[src/rtl/sdram_arb_pkg.sv]
// sdram burst arbiter: shared widths, burst limit and FSM state type.
package sdram_arb_pkg;
  localparam int MAX_BURST = 256;
  localparam int SDRAM_AW = 23;
  localparam int SDRAM_DW = 16;
  localparam int SDRAM_LW = $clog2(MAX_BURST) + 1;

  typedef enum logic [2:0] {
    WAIT_INIT,
    ARB,
    CMD,
    BURST,
    DONE
  } arb_state_t;
endpackage

[src/rtl/sdram_burst_arbiter_rr_picker.sv]
// Combinational winner pick: optional client-0 priority, else round-robin
// starting at ptr.
module rr_picker
  import sdram_arb_pkg::*;
#(
  parameter int N = 3,
  parameter int IW = $clog2(N)
) (
  input  logic [N-1:0]  req,
  input  logic [IW-1:0] ptr,
  input  logic          prio0,
  output logic [N-1:0]  grant,
  output logic [IW-1:0] idx,
  output logic          valid
);
  localparam int IW1 = IW + 1;
  localparam logic [IW:0] NN = IW1'(N);

  logic [IW:0] c;

  always_comb begin
    grant = '0;
    idx   = '0;
    valid = 1'b0;
    c     = '0;
    if (prio0 && req[0]) begin
      grant[0] = 1'b1;
      valid    = 1'b1;
    end else begin
      for (int i = 0; i < N; i++) begin
        c = {1'b0, ptr} + IW1'(i);
        if (c >= NN) c = c - NN;
        if (!valid && req[c[IW-1:0]]) begin
          grant[c[IW-1:0]] = 1'b1;
          idx              = c[IW-1:0];
          valid            = 1'b1;
        end
      end
    end
  end
endmodule

[src/rtl/sdram_burst_arbiter.sv]
// Shares the sdram_top burst port between NUM_CLIENTS requesters,
// one burst at a time.
module sdram_burst_arbiter
  import sdram_arb_pkg::*;
#(
  parameter int NUM_CLIENTS = 3,
  parameter bit PRIO0 = 1'b1,
  parameter int AW = SDRAM_AW,
  parameter int DW = SDRAM_DW,
  parameter int LW = SDRAM_LW
) (
  input  logic                     clk,
  input  logic                     reset,
  input  logic                     init_done,
  input  logic [NUM_CLIENTS-1:0]    cl_req,
  input  logic [NUM_CLIENTS-1:0]    cl_we,
  input  logic [NUM_CLIENTS*AW-1:0] cl_addr,
  input  logic [NUM_CLIENTS*LW-1:0] cl_len,
  input  logic [NUM_CLIENTS*DW-1:0] cl_wdata,
  output logic [NUM_CLIENTS-1:0]    cl_grant,
  output logic [NUM_CLIENTS-1:0]    cl_ack,
  output logic [NUM_CLIENTS-1:0]    cl_done,
  output logic [DW-1:0]             cl_rdata,
  output logic                      err,
  output logic                      sdram_wr_req,
  output logic                      sdram_rd_req,
  input  logic                      sdram_wr_ack,
  input  logic                      sdram_rd_ack,
  output logic [AW-1:0]             sys_wraddr,
  output logic [AW-1:0]             sys_rdaddr,
  output logic [LW-1:0]             sdwr_byte,
  output logic [LW-1:0]             sdrd_byte,
  output logic [DW-1:0]             sys_data_in,
  input  logic [DW-1:0]             sys_data_out
);
  localparam int N = NUM_CLIENTS;
  localparam int IW = $clog2(N);
  localparam logic [IW-1:0] LAST = IW'(N - 1);
  localparam logic [LW-1:0] LEN1 = LW'(1);
  localparam logic [LW:0] BEAT1 = (LW + 1)'(1);

  arb_state_t state, state_nx;

  logic [AW-1:0] addr_a [N];
  logic [LW-1:0] len_a [N];
  logic [DW-1:0] wdata_a [N];

  logic [N-1:0]  pick_oh, owner_oh;
  logic [IW-1:0] pick_idx, owner, rr_ptr;
  logic          pick_valid;
  logic          we_q;
  logic [AW-1:0] addr_q;
  logic [LW-1:0] len_q;
  logic [LW:0]   beat, beat_p1;
  logic          busy, ack_hit, ack_bad;

  for (genvar g = 0; g < N; g++) begin : g_unpack
    assign addr_a[g]  = cl_addr[g*AW +: AW];
    assign len_a[g]   = cl_len[g*LW +: LW];
    assign wdata_a[g] = cl_wdata[g*DW +: DW];
  end

  rr_picker #(
    .N  (N),
    .IW (IW)
  ) u_pick (
    .req   (cl_req),
    .ptr   (rr_ptr),
    .prio0 (PRIO0),
    .grant (pick_oh),
    .idx   (pick_idx),
    .valid (pick_valid)
  );

  assign busy    = (state == CMD) || (state == BURST);
  assign ack_hit = busy && (we_q ? sdram_wr_ack : sdram_rd_ack);
  // Wrong-type acks mid-burst and any ack while idle are both protocol faults.
  assign ack_bad = busy ? (we_q ? sdram_rd_ack : sdram_wr_ack)
                        : (sdram_wr_ack || sdram_rd_ack);
  assign beat_p1 = beat + 1'b1;

  always_comb begin
    state_nx = state;
    unique case (state)
      WAIT_INIT: if (init_done) state_nx = ARB;
      ARB: begin
        if (pick_valid)
          state_nx = (len_a[pick_idx] == '0) ? DONE : CMD;
      end
      CMD: begin
        if (ack_hit)
          state_nx = (len_q == LEN1) ? DONE : BURST;
      end
      BURST: begin
        if (ack_hit && beat_p1 == {1'b0, len_q})
          state_nx = DONE;
      end
      DONE: state_nx = ARB;
      default: state_nx = WAIT_INIT;
    endcase
  end

  always_ff @(posedge clk) begin
    if (reset) begin
      state    <= WAIT_INIT;
      owner    <= '0;
      owner_oh <= '0;
      we_q     <= 1'b0;
      addr_q   <= '0;
      len_q    <= '0;
      beat     <= '0;
      rr_ptr   <= '0;
      err      <= 1'b0;
    end else begin
      state <= state_nx;
      if (state == ARB && pick_valid) begin
        owner    <= pick_idx;
        owner_oh <= pick_oh;
        we_q     <= cl_we[pick_idx];
        addr_q   <= addr_a[pick_idx];
        len_q    <= len_a[pick_idx];
        beat     <= '0;
      end
      if (ack_hit)
        beat <= (state == CMD) ? BEAT1 : beat_p1;
      if (state == DONE)
        rr_ptr <= (owner == LAST) ? '0 : owner + 1'b1;
      if (ack_bad)
        err <= 1'b1;
    end
  end

  assign cl_grant     = (busy || state == DONE) ? owner_oh : '0;
  assign cl_done      = (state == DONE) ? owner_oh : '0;
  assign cl_ack       = ack_hit ? owner_oh : '0;
  assign cl_rdata     = sys_data_out;
  assign sdram_wr_req = (state == CMD) && we_q;
  assign sdram_rd_req = (state == CMD) && !we_q;
  assign sys_wraddr   = addr_q;
  assign sys_rdaddr   = addr_q;
  assign sdwr_byte    = len_q;
  assign sdrd_byte    = len_q;
  assign sys_data_in  = wdata_a[owner];
endmodule

[config.mk]
export PLATFORM = ihp-sg13g2
export DESIGN_NAME = sdram_burst_arbiter
export DESIGN_NICKNAME = d
export VERILOG_FILES = /design/src/rtl/sdram_arb_pkg.sv /design/src/rtl/sdram_burst_arbiter_rr_picker.sv /design/src/rtl/sdram_burst_arbiter.sv
export SDC_FILE = /design/constraint.sdc
export NUM_CORES = 1
export LEC_CHECK = 0
export ABC_AREA = 1
export ABC_CLOCK_PERIOD_IN_PS = 1630
export BUFFER_PORTS_ARGS = -buffer_cell sg13g2_buf_2
export CORE_MARGIN = 35
export CORE_UTILIZATION = 42
export CTS_CLUSTER_DIAMETER = 120
export DETAILED_ROUTE_END_ITERATION = 12
export PLACE_DENSITY = 0.85
export SLEW_MARGIN = 10
export SYNTH_ARGS = -nofsm -noshare
export SYNTH_HDL_FRONTEND = slang
export SYNTH_SLANG_ARGS = --single-unit
[constraint.sdc]
create_clock -name clk -period 1.63 [get_ports clk]
set_clock_uncertainty 0.1 [all_clocks]
set_input_delay 0.2445 -clock clk [delete_from_list [all_inputs] [get_ports clk]]
set_output_delay 0.2445 -clock clk [all_outputs]
set_load 0.05 [all_outputs]
### Yosys cells after proc, flatten, opt, wreduce, memory -nomap -nowiden

Index checks and enable logic that the tools add are counted.

| storage, ports and cells | value |
|---|---|
| bits in registers | 54 |
| bits of input ports | 171 |
| output and inout port bits | 108 |
| logic and storage cells | 126 |

| operators by class | value |
|---|---|
| add/subtract/negate cells | 7 |
| $lt $le $gt $ge | 12 |
| equal/unequal tests | 11 |
| multiplexer cells | 63 |
| bitwise gates (word level) | 4 |
| reductions and logical operators | 20 |

Operator list:

| operator | count |
|---|---|
| $bmux 23 s2 | 1 |
| $mux 23 | 2 |
| $mux 3 | 14 |
| $bmux 16 s2 | 1 |
| $mux 16 | 2 |
| $mux 10 | 3 |
| $mux 2 | 12 |
| $bmux 9 s2 | 1 |
| $mux 9 | 2 |
| $mux 1 | 17 |
| $pmux 3 s5 | 1 |
| $lt 2x3->1 const B | 4 |
| $add 10x1->10 const B | 1 |
| $eq 10x9->1 | 1 |
| $logic_and 1x1->1 | 10 |
| $eq 9x1->1 const B | 1 |
| $logic_not 9->1 | 1 |
| $bmux 1 s2 | 4 |
| $demux 1 s2 | 3 |
| $eq 3x2->1 const B | 2 |
| $ge 2x1->1 const B | 3 |
| $ge 3x2->1 const B | 2 |
| $ge 3x3->1 const B | 2 |
| $ne 2x2->1 const B | 3 |
| 16 further kinds | 24 |

### Longest topological paths before layout

Gate-level depths: netlist (run 1).

| depth | value |
|---|---|
| depth after elaboration | 23 |
| depth in mapped cells | 19 |
| mapped depth without buffers | 19 |

### Modules after synthesis

From an unflattened synthesis (run 1), not the netlist that was laid out.

| second synthesis, totals | value |
|---|---|
| cell total of the unflattened synthesis | 595 |
| area total of the unflattened synthesis | 7381.7 um^2 |

By module, submodules not included:

| module | times used | cells each | area each (um^2) | seq. area each (um^2) |
|---|---|---|---|---|
| sdram_burst_arbiter | 1 | 540 | 6942.6 | 2645.4 |
| rr_picker | 1 | 55 | 439.1 | 0.0 |

### Least setup slack after synthesis (run 1)

No wires, ideal clock.

| timing | value |
|---|---|
| kind | register to register |
| start | reg beat[0] |
| end | reg state[1] |
| library setup time | 121 ps |
| arrival | 1317 ps |
| data required time | 1409 ps |
| setup slack | 92 ps |
| stages on the path, launching flop included | 14 |
| path buffers | 1 |
| clock period less this slack | 1538 ps |
| cell sequence | dfrbpq_1 buf_8 nand3_1 nor2_2 nand3_1 nand2b_2 xor2_1 xnor2_1 nor3_1 nand2_2 nand2_2 nand2_2 nor2b_2 a21oi_2 |

| between the ends | value |
|---|---|
| cells in the longest elaborated chain, start to end | 5 |

RTL lines:

| item | line | text |
|---|---|---|
| start, declared | sdram_burst_arbiter.sv:54 | `logic [LW:0] beat, beat_p1;` |
| start signal, assigned | sdram_burst_arbiter.sv:125 | `beat <= (state == CMD) ? BEAT1 : beat_p1;` |
| $add 10x1->10 | sdram_burst_arbiter.sv:80 | `assign beat_p1 = beat + 1'b1;` |
| $eq 10x9->1 | sdram_burst_arbiter.sv:95 | `if (ack_hit && beat_p1 == {1'b0, len_q})` |
| $logic_and 1x1->1 | sdram_burst_arbiter.sv:95 |  |
| $ne 2x1->1 (no line) | -- |  |
| $reduce_and 4->1 (no line) | -- |  |
| end signal, assigned | sdram_burst_arbiter.sv:115 | `state <= state_nx;` |
| end, declared | sdram_burst_arbiter.sv:42 | `arb_state_t state, state_nx;` |

No other way between the ends.
A chain may end at the register's enable or synchronous reset.

### Worst setup path in the final report (run 1)

| timing | value |
|---|---|
| start | reg rr_ptr[0] |
| end | reg addr_q[14], in the netlist sys_rdaddr[14] |

| between the ends | value |
|---|---|
| cells in the longest elaborated chain, start to end | 19 |
| elaborated cells between the ends (all ways) | 39 |
| those cells by class | add/sub: 5; order compare: 3; mux: 25; bitwise: 1; reduce/logical: 5 |

RTL lines:

| item | line | text |
|---|---|---|
| start, declared | sdram_burst_arbiter.sv:49 | `logic [IW-1:0] pick_idx, owner, rr_ptr;` |
| start signal, assigned | sdram_burst_arbiter.sv:127 | `rr_ptr <= (owner == LAST) ? '0 : owner + 1'b1;` |
| branches (longest 19 deep; another with $add 2x1->3) | -- |  |
| end signal, assigned | sdram_burst_arbiter.sv:120 | `addr_q <= addr_a[pick_idx];` |
| end, declared | sdram_burst_arbiter.sv:52 | `logic [AW-1:0] addr_q;` |

Several ways; the timed one is not identified. The select of a mux whose other input is x is not followed.

==> impl_results.html, run 1 <==
<table>
<tr><th>Metric</th><th>Value</th></tr>
<tr><th colspan="2">Run status</th></tr>
<tr><td>Outcome</td><td>complete, but fails checks</td></tr>
<tr><td>Violated checks</td><td>negative setup slack</td></tr>
<tr><th colspan="2">Timing</th></tr>
<tr><td>Unrepaired setup endpoints after global routing</td><td>yes</td></tr>
<tr><td>Final Worst Setup Slack</td><td>-0.06419 ns</td></tr>
<tr><td>Transition at the pin with the smallest max-transition slack</td><td>0.2054 ns</td></tr>
<tr><td>Total Negative Setup Slacks</td><td>-0.3696 ns</td></tr>
<tr><td>Period utilisation layout</td><td>103.9%</td></tr>
<tr><td>Upper clock frequency limit</td><td>590.3 MHz</td></tr>
<tr><td>Number of max-fanout violations in the final report</td><td>0</td></tr>
<tr><td>Count of pins over their slew limit</td><td>0</td></tr>
<tr><td>Worst slew margin</td><td>91.81%</td></tr>
<tr><td>Final min period</td><td>1.694 ns</td></tr>
<tr><td>Number of endpoints with negative hold slack in the final report</td><td>0</td></tr>
<tr><td>Finish-stage setup viols</td><td>15</td></tr>
<tr><th colspan="2">Setup path</th></tr>
<tr><td>Nature of the critical path startpoint</td><td>flip-flop</td></tr>
<tr><td>Standard cell with the maximum stage delay on the critical path</td><td>dfrbpq_2</td></tr>
<tr><td>Reg-to-reg slack, setup</td><td>-0.06 ns</td></tr>
<tr><td>Highest net fanout along the worst path</td><td>8</td></tr>
<tr><td>Required time of the critical path</td><td>1.62 ns</td></tr>
<tr><td>Endpoint of the worst-slack reg-to-reg timing path</td><td>sys_rdaddr[14]$_SDFFE_PP0P_</td></tr>
<tr><td>Critical Path End Type</td><td>flip-flop</td></tr>
<tr><td>Data arrival time of the critical path</td><td>1.68 ns</td></tr>
<tr><td>Reg-to-reg startpoint</td><td>rr_ptr[0]$_SDFFE_PP0P_</td></tr>
<tr><td>Crit path kind</td><td>reg -&gt; reg</td></tr>
<tr><td>Top cell by count, worst path</td><td>nand2_2</td></tr>
<tr><td>Worst stage delay on the critical path</td><td>0.21 ns</td></tr>
<tr><td>Cells along the critical path</td><td>inv_1 &gt; nand2_2 &gt; nand2_2 &gt; nor2_2 &gt; nor2_2 &gt; nand3_1 &gt; nand2_2 &gt; nand2_2 &gt; buf_1 &gt; buf_1 &gt; o21ai_1 &gt; a21oi_1 &gt; nor3_1</td></tr>
<tr><td>R2R cell count</td><td>13</td></tr>
<tr><th colspan="2">Floorplanning</th></tr>
<tr><td>Horiz. Die Dim</td><td>202.6 um</td></tr>
<tr><td>Core outline area</td><td>17030 um2</td></tr>
<tr><td>Chip height</td><td>202.6 um</td></tr>
<tr><td>Die outline area</td><td>41040 um2</td></tr>
<tr><td>Top-Level Pins</td><td>279</td></tr>
<tr><td>Initial core utilization</td><td>43.36%</td></tr>
<tr><td>Row count</td><td>34</td></tr>
<tr><td>Tapcells inserted</td><td>0</td></tr>
<tr><th colspan="2">Final layout</th></tr>
<tr><td>Area growth, synth to finish</td><td>43.48%</td></tr>
<tr><td>Final std cells w/o fill</td><td>943</td></tr>
<tr><td>Antenna Cells</td><td>0</td></tr>
<tr><td>Fraction of layout instances using a drive strength above 1</td><td>36.48%</td></tr>
<tr><td>Number of nets in the final layout</td><td>1112</td></tr>
<tr><th colspan="2">CTS</th></tr>
<tr><td>Clock insertion delay at the later pin of the skew report</td><td>0.24 ns</td></tr>
<tr><td>CTS tree</td><td>built</td></tr>
<tr><td>Buffer type at the clock tree root</td><td>buf_4</td></tr>
<tr><td>Number of buffers on the longest clock path</td><td>2</td></tr>
<tr><td>Clock sink count</td><td>52</td></tr>
<tr><td>H-Tree Level Count</td><td>3</td></tr>
<tr><td>Clock-pin slew on the worst setup and hold paths</td><td>0.06 ns</td></tr>
<tr><td>Count of hold-fix buffers inserted at cts</td><td>0</td></tr>
<tr><td>Number of buffers inserted during clock tree synthesis</td><td>9</td></tr>
<tr><th colspan="2">Synth</th></tr>
<tr><td>XOR/XNOR Fraction of Synth Area</td><td>3.539%</td></tr>
<tr><td>Most instantiated flip-flop cell in the synthesis netlist</td><td>dfrbpq_1</td></tr>
<tr><td>Leading post-synthesis cells by instance count</td><td>nand2_1 (111), buf_1 (69), a21oi_1 (68)</td></tr>
<tr><td>Yosys warnings</td><td>1</td></tr>
<tr><td>Basic-gate share of the synthesized area counting and, or, nand and nor cells</td><td>31.85%</td></tr>
<tr><td>Synthesized netlist cell count</td><td>616</td></tr>
<tr><td>Cell with the most instances after synthesis</td><td>nand2_1</td></tr>
<tr><td>Netlist cell types</td><td>30</td></tr>
<tr><td>Post-synth top area cell</td><td>dfrbpq_1</td></tr>
<tr><td>Post-synthesis cell area</td><td>7383 um2</td></tr>
<tr><td>Synth top area share</td><td>34.51%</td></tr>
<tr><td>Main combinational cell family by area after synthesis</td><td>simple AND/OR/NAND/NOR gates</td></tr>
<tr><td>Mean Syn Cell Area</td><td>11.99 um2</td></tr>
<tr><td>Proportion of synthesized chip area in sequential cells</td><td>34.51%</td></tr>
<tr><td>Flip-flop and latch count after synthesis</td><td>52</td></tr>
<tr><td>Compound-gate portion of the synthesized area</td><td>17.52%</td></tr>
<tr><td>Share of synthesized area spent on multiplexers</td><td>0%</td></tr>
<tr><td>Most area-consuming cells after synthesis</td><td>dfrbpq_1 (35%), nand2_1 (11%), a21oi_1 (8.4%), o21ai_1 (8.0%), buf_1 (6.8%)</td></tr>
<tr><th colspan="2">Global route</th></tr>
<tr><td>Vias in the first global route</td><td>4988</td></tr>
<tr><td>Remaining global-route overflow</td><td>0</td></tr>
<tr><td>Global-route wire length before repair</td><td>38.30 mm</td></tr>
<tr><td>Global-route total usage across every layer</td><td>8.429%</td></tr>
<tr><td>Pin count of the biggest net entering global routing</td><td>9</td></tr>
<tr><td>Initial antenna violation count</td><td>0</td></tr>
<tr><th colspan="2">Routing</th></tr>
<tr><td>Detailed router's first-iteration violation count</td><td>298</td></tr>
<tr><td>Mean number of vias per cell</td><td>5.221</td></tr>
<tr><td>Routed length on Metal3</td><td>11.65 mm</td></tr>
<tr><td>First drt pass iteration count</td><td>4</td></tr>
<tr><td>Wire length on Metal2</td><td>14.53 mm</td></tr>
<tr><td>Number of remaining DRC errors</td><td>0</td></tr>
<tr><td>Routed length per placed instance</td><td>28.53 um</td></tr>
<tr><td>DR WL Metal4</td><td>700 um</td></tr>
<tr><td>Detailed-route wire length</td><td>26.90 mm</td></tr>
<tr><td>Post-route ant nets</td><td>0</td></tr>
<tr><td>Count of vias placed by the detailed router</td><td>4923</td></tr>
<tr><th colspan="2">Hold path</th></tr>
<tr><td>Worst hold path startpoint</td><td>reset</td></tr>
<tr><td>End point of the worst hold path</td><td>err$_SDFFE_PP0P_</td></tr>
<tr><td>Number of cells on the worst hold path</td><td>2</td></tr>
<tr><td>Hold WC Path Type</td><td>in -&gt; reg</td></tr>
<tr><th colspan="2">Placed design</th></tr>
<tr><td>Number of instances in the placed design</td><td>918</td></tr>
<tr><td>Post-detail-place hpwl</td><td>23.25 mm</td></tr>
<tr><td>Gp weighted congestion</td><td>0.6294</td></tr>
<tr><td>PortBufs</td><td>246</td></tr>
<tr><td>Worst slack at placement</td><td>-0.1795 ns</td></tr>
<tr><th colspan="2">Flow run</th></tr>
<tr><td># Max-Cap Violations</td><td>0</td></tr>
<tr><th colspan="2">Pwr</th></tr>
<tr><td>Areal power density over the cells</td><td>649.1 nW/um2</td></tr>
<tr><td>Maximum vdd ir drop</td><td>14530 uV</td></tr>
<tr><td>Leakage</td><td>459.8 nW</td></tr>
</table>
-- stage by stage --
stage	util, %	power (mW)	hold WS (ns)	area (um2)
floorplan	-	4.960	0.1834	7753
global placement	58.78	6.108	0.1848	10010
detailed placement	58.78	6.162	0.1875	10010
CTS	60.69	6.752	0.07267	10330
global route	62.21	7.260	0.06719	10590
finish	62.21	6.876	0.08583	10590
-- registers in the layout, indices dropped and copies added (netlist names) --
name,cells
sdrd_byte,9
state,3
sys_rdaddr,23
rr_ptr,2
err,1
we_q,1
beat,10
owner_oh,3
-- worst max path at each step --
stage	depth (start not counted)	to	slack (ns)	start
2_1_floorplan	13	state[1]$_SDFFE_PP0P_	0.09	beat[0]$_SDFFE_PP0P_
3_3_place_gp	12	sys_rdaddr[17]$_SDFFE_PP0P_	-0.05	cl_req[1]
3_5_place_dp	17	state[2]$_SDFFE_PP0P_	-0.18	rr_ptr[0]$_SDFFE_PP0P_
4_1_cts	19	state[2]$_SDFFE_PP0P_	-0.04	rr_ptr[1]$_SDFFE_PP0P_
5_1_grt	16	state[2]$_SDFFE_PP0P_	-0.18	rr_ptr[0]$_SDFFE_PP0P_
6_report	13	sys_rdaddr[14]$_SDFFE_PP0P_	-0.06	rr_ptr[0]$_SDFFE_PP0P_
-- cells in the final DEF (no fill, tap or decap) --
cell type    n
nand2b_2     2
dfrbpq_2     2
a21oi_1     67
nor2b_1     20
xor2_1       6
nand2_1     97
nor2_2      13
nand2b_1    17
buf_2      261
a22oi_1      4
buf_4       18
inv_2        4
a221oi_1     1
nor3_1      15
inv_1       41
nand3b_1     4
nand2_2     19
xnor2_1     12
a21oi_2      3
buf_8       12
inv_4        2
and4_1       1
buf_1       62
tiehi       52
nor2b_2      5
o21ai_1     65
nor2_1      20
nor3_2       3
nor4_1       1
nand3_1     47
and2_1      17
dfrbpq_1    50
-- area by class of cell --
class                           count  area, um2
Sequential cell                    52       2551
Fill cell                         979       6434
Clock inverter                      4      21.77
Multi-Input combinational cell    439       4028
Tie cell                           52      377.4
Clock buffer                        9      130.6
Inverter                           43      252.2
Timing Repair Buffer              344       3231
-- timing repair --
item,in CTS,in global routing
setup buffers,6,12
pin swaps,7,13
resized for setup,28,46
setup endpoints to repair,27,45
-- power breakdown --
group          switching, mW  internal (mW)
clock network          0.284          0.211
registers              0.227           2.19
logic                   2.64           1.33
total                   3.15           3.72
-- worst max-delay path, delay by kind of cell (launching register included) --
family	cells	cell delay, ns
buffers and inverters	3	0.40
AND/OR/NAND/NOR	8	0.65
flip-flops	1	0.21
AO/OA/AOI/OAI	2	0.19
-- cell families after synthesis --
group | count (synthesis)
simple gates | 281
compound gates | 140
buf+inv | 124
flops | 52
xor+xnor | 18
other cells | 1
-- metal layers --
metal	vias up	GRT usage (%)	share of wire (%)
Metal1	2605	-	-
Metal2	2186	20.87	54
Metal5	-	0	0.067
Metal3	130	13.58	43
Metal4	2	0.02092	2.6
(Power assumes the default switching activity.)
==> run 2: changes to the inputs <==
Settings changed: CORE_UTILIZATION 42 to 39, GPL_ROUTABILITY_DRIVEN set to 1, PLACE_DENSITY 0.85 to 0.8.
==> run 2 against run 1 <==
The run still ends with negative setup slack unresolved. Clock power increased by 0.8%. Die area rose by 5.0%. Sequential cell count stayed put. Sequential power about the same. Power is 1.6% higher. Critical path depth grew 4. Non-clock buffer count rose by 9. Routed wire length is essentially flat. First-iteration DRC count shrank 11%. Final area rose by 2.3%. Via count shrank 0.33%. Fmax up 2.4%. Critical path type unchanged. Highest routed layer is now Metal4.
==> impl_results.html, run 2 (same netlist as run 1, synthesis figures left out) <==
<table>
<tr><th>Metric</th><th>Value</th></tr>
<tr><th colspan="2">Global route</th></tr>
<tr><td>Pin count of the biggest net entering global routing</td><td>9</td></tr>
<tr><td>Initial antenna violation count</td><td>0</td></tr>
<tr><td>Vias in the first global route</td><td>4958</td></tr>
<tr><td>Remaining global-route overflow</td><td>0</td></tr>
<tr><td>Global-route total usage across every layer</td><td>7.906%</td></tr>
<tr><td>Global-route wire length before repair</td><td>37.23 mm</td></tr>
<tr><th colspan="2">Timing</th></tr>
<tr><td>Total Negative Setup Slacks</td><td>-0.04781 ns</td></tr>
<tr><td>Worst slew margin</td><td>90.65%</td></tr>
<tr><td>Upper clock frequency limit</td><td>604.7 MHz</td></tr>
<tr><td>Unrepaired setup endpoints after global routing</td><td>yes</td></tr>
<tr><td>Period utilisation layout</td><td>101.5%</td></tr>
<tr><td>Finish-stage setup viols</td><td>3</td></tr>
<tr><td>Number of max-fanout violations in the final report</td><td>0</td></tr>
<tr><td>Count of pins over their slew limit</td><td>0</td></tr>
<tr><td>Transition at the pin with the smallest max-transition slack</td><td>0.2346 ns</td></tr>
<tr><td>Number of endpoints with negative hold slack in the final report</td><td>0</td></tr>
<tr><td>Final min period</td><td>1.654 ns</td></tr>
<tr><td>Final Worst Setup Slack</td><td>-0.02376 ns</td></tr>
<tr><th colspan="2">Routing</th></tr>
<tr><td>Mean number of vias per cell</td><td>5.154</td></tr>
<tr><td>Detailed-route wire length</td><td>26.88 mm</td></tr>
<tr><td>Detailed router's first-iteration violation count</td><td>264</td></tr>
<tr><td>First drt pass iteration count</td><td>4</td></tr>
<tr><td>Post-route ant nets</td><td>0</td></tr>
<tr><td>Count of vias placed by the detailed router</td><td>4907</td></tr>
<tr><td>Number of remaining DRC errors</td><td>0</td></tr>
<tr><td>Routed length per placed instance</td><td>28.23 um</td></tr>
<tr><th colspan="2">Pwr</th></tr>
<tr><td>Net switching fraction of the power</td><td>45.11%</td></tr>
<tr><td>Leakage</td><td>520.8 nW</td></tr>
<tr><td>Proportion of power drawn by the clock network</td><td>7.2%</td></tr>
<tr><td>Areal power density over the cells</td><td>644.7 nW/um2</td></tr>
<tr><td>Sequential power share</td><td>34.4%</td></tr>
<tr><td>Switching pwr</td><td>3.152 mW</td></tr>
<tr><td>Comb pwr share</td><td>58.4%</td></tr>
<tr><td>Maximum vdd ir drop</td><td>13570 uV</td></tr>
<tr><td>Cell-internal power</td><td>3.835 mW</td></tr>
<tr><th colspan="2">Placed design</th></tr>
<tr><td>Total placed instance area</td><td>10060 um2</td></tr>
<tr><td>Gp weighted congestion</td><td>0.6330</td></tr>
<tr><td>Worst slack at placement</td><td>-0.07760 ns</td></tr>
<tr><td>Post-detail-place hpwl</td><td>22.89 mm</td></tr>
<tr><td>PortBufs</td><td>246</td></tr>
<tr><th colspan="2">Final layout</th></tr>
<tr><td>Fillers</td><td>1061</td></tr>
<tr><td>Number of nets in the final layout</td><td>1121</td></tr>
<tr><td>Most frequent cells in the layout</td><td>buf_2 (258), nand2_1 (99), buf_1 (77)</td></tr>
<tr><td>Fraction of layout instances using a drive strength above 1</td><td>35.92%</td></tr>
<tr><td>Antenna Cells</td><td>0</td></tr>
<tr><td>Number of flip-flops under the largest register name</td><td>23</td></tr>
<tr><td>Most frequent standard cell in the layout excluding fill and tap cells</td><td>buf_2</td></tr>
<tr><td>Area growth, synth to finish</td><td>46.82%</td></tr>
<tr><td>Summed area of non-filler cells in the final layout</td><td>10840 um2</td></tr>
<tr><th colspan="2">CTS</th></tr>
<tr><td>Clock sink count</td><td>52</td></tr>
<tr><td>H-Tree Level Count</td><td>3</td></tr>
<tr><td>Clock-pin slew on the worst setup and hold paths</td><td>0.05 ns</td></tr>
<tr><td>Count of hold-fix buffers inserted at cts</td><td>0</td></tr>
<tr><td>Buffer type at the clock tree root</td><td>buf_4</td></tr>
<tr><td>CTS tree</td><td>built</td></tr>
<tr><td>Number of buffers on the longest clock path</td><td>2</td></tr>
<tr><td>Clock insertion delay at the later pin of the skew report</td><td>0.23 ns</td></tr>
<tr><td>Number of buffers inserted during clock tree synthesis</td><td>9</td></tr>
<tr><th colspan="2">Flow run</th></tr>
<tr><td># Max-Cap Violations</td><td>0</td></tr>
<tr><th colspan="2">Floorplanning</th></tr>
<tr><td>Top-Level Pins</td><td>279</td></tr>
<tr><td>Initial core utilization</td><td>40.65%</td></tr>
<tr><td>Die outline area</td><td>43090 um2</td></tr>
<tr><td>Row count</td><td>35</td></tr>
<tr><td>Tapcells inserted</td><td>0</td></tr>
<tr><td>Horiz. Die Dim</td><td>207.6 um</td></tr>
<tr><td>Core outline area</td><td>18160 um2</td></tr>
<tr><td>Chip height</td><td>207.6 um</td></tr>
<tr><th colspan="2">Setup path</th></tr>
<tr><td>Crit path kind</td><td>reg -&gt; reg</td></tr>
<tr><td>Nature of the critical path startpoint</td><td>flip-flop</td></tr>
<tr><td>Highest net fanout along the worst path</td><td>6</td></tr>
<tr><td>Critical Path End Type</td><td>flip-flop</td></tr>
<tr><td>Data arrival time of the critical path</td><td>1.67 ns</td></tr>
<tr><td>Required time of the critical path</td><td>1.64 ns</td></tr>
<tr><th colspan="2">Hold path</th></tr>
<tr><td>Hold WC Path Type</td><td>in -&gt; reg</td></tr>
<tr><th colspan="2">Run status</th></tr>
<tr><td>Violated checks</td><td>negative setup slack</td></tr>
<tr><td>Outcome</td><td>complete, but fails checks</td></tr>
</table>
==> run 2: changes by cell type in the layout (fill, tap and decap cells not counted), moves of 6 or more <==
cell and delta:
buf_1 +15, buf_16 +7, buf_4 -7, nor2b_1 -6, nor2b_2 +6
==> run 2: routing by layer <==
layer / GRT usage [%] / wire (um)
Metal3: 13.52 / 12160
Metal4: 0.02041 / 594
Metal2: 18.57 / 14120
Metal5: 0 / 0
==> run 2: layout make-up <==
| cell class | count | area [um2] | share of cell area, % |
|---|---|---|---|
| Clock inverter | 4 | 21.77 | 0.2009 |
| Multi-Input combinational cell | 439 | 4055 | 37.41 |
| Inverter | 43 | 243.1 | 2.243 |
| Clock buffer | 9 | 130.6 | 1.205 |
| Tie cell | 52 | 377.4 | 3.482 |
| Sequential cell | 52 | 2553 | 23.55 |
| Timing Repair Buffer | 353 | 3458 | 31.91 |
==> run 2: power groups by stage <==
stage | combinational (mW) | clock (mW) | sequential, mW
after floorplan | 2.21 | 0 | 2.75
after global placement | 3.70 | 0 | 2.42
after detailed placement | 3.74 | 0 | 2.43
after CTS | 3.77 | 0.514 | 2.40
after global routing | 4.39 | 0.564 | 2.43
final | 4.08 | 0.500 | 2.40
==> run 2: final timing paths <==
path	start	end	slack [ns]	depth (start not counted)
max reg2reg	rr_ptr[0]$_SDFFE_PP0P_	state[2]$_SDFFE_PP0P_	-0.02	17
min reg2reg	err$_SDFFE_PP0P_	err$_SDFFE_PP0P_	0.20	2
max	rr_ptr[0]$_SDFFE_PP0P_	state[2]$_SDFFE_PP0P_	-0.02	17
min	reset	beat[4]$_SDFFE_PP0P_	0.07	2
==> run 2: repair_timing <==
action,in CTS,in global routing
setup buffers,4,14
pin swaps,1,25
gates resized for setup,9,63
setup endpoints to repair,12,48
==> run 2: worst max-delay path, stage by stage, from the launching register on <==
cell and delay, ns:
dfrbpq_2 0.21, xnor2_1 0.12, nand2_1 0.06, nand2_2 0.06, nor2b_2 0.06, nand3_1 0.09
nand2_2 0.07, nand2_2 0.14, buf_1 0.11, nand2_1 0.04, nand2_1 0.05, nand2_1 0.04
nand2_1 0.06, nor2_2 0.05, nand2_1 0.06, nor2b_1 0.07, nand3_1 0.07, a21oi_1 0.07
==> run 2: stage by stage <==
step           hold slack (ns)  power (mW)  cells  util (%)
5_1_grt                0.05808       7.390    952     59.68
4_1_cts                0.06039       6.687    938     56.52
3_5_place_dp            0.1878       6.163    921     55.39
3_3_place_gp            0.1841       6.120    921     55.39
6_report               0.07049       6.988    952     59.68
2_1_floorplan           0.1834       4.960    667         -
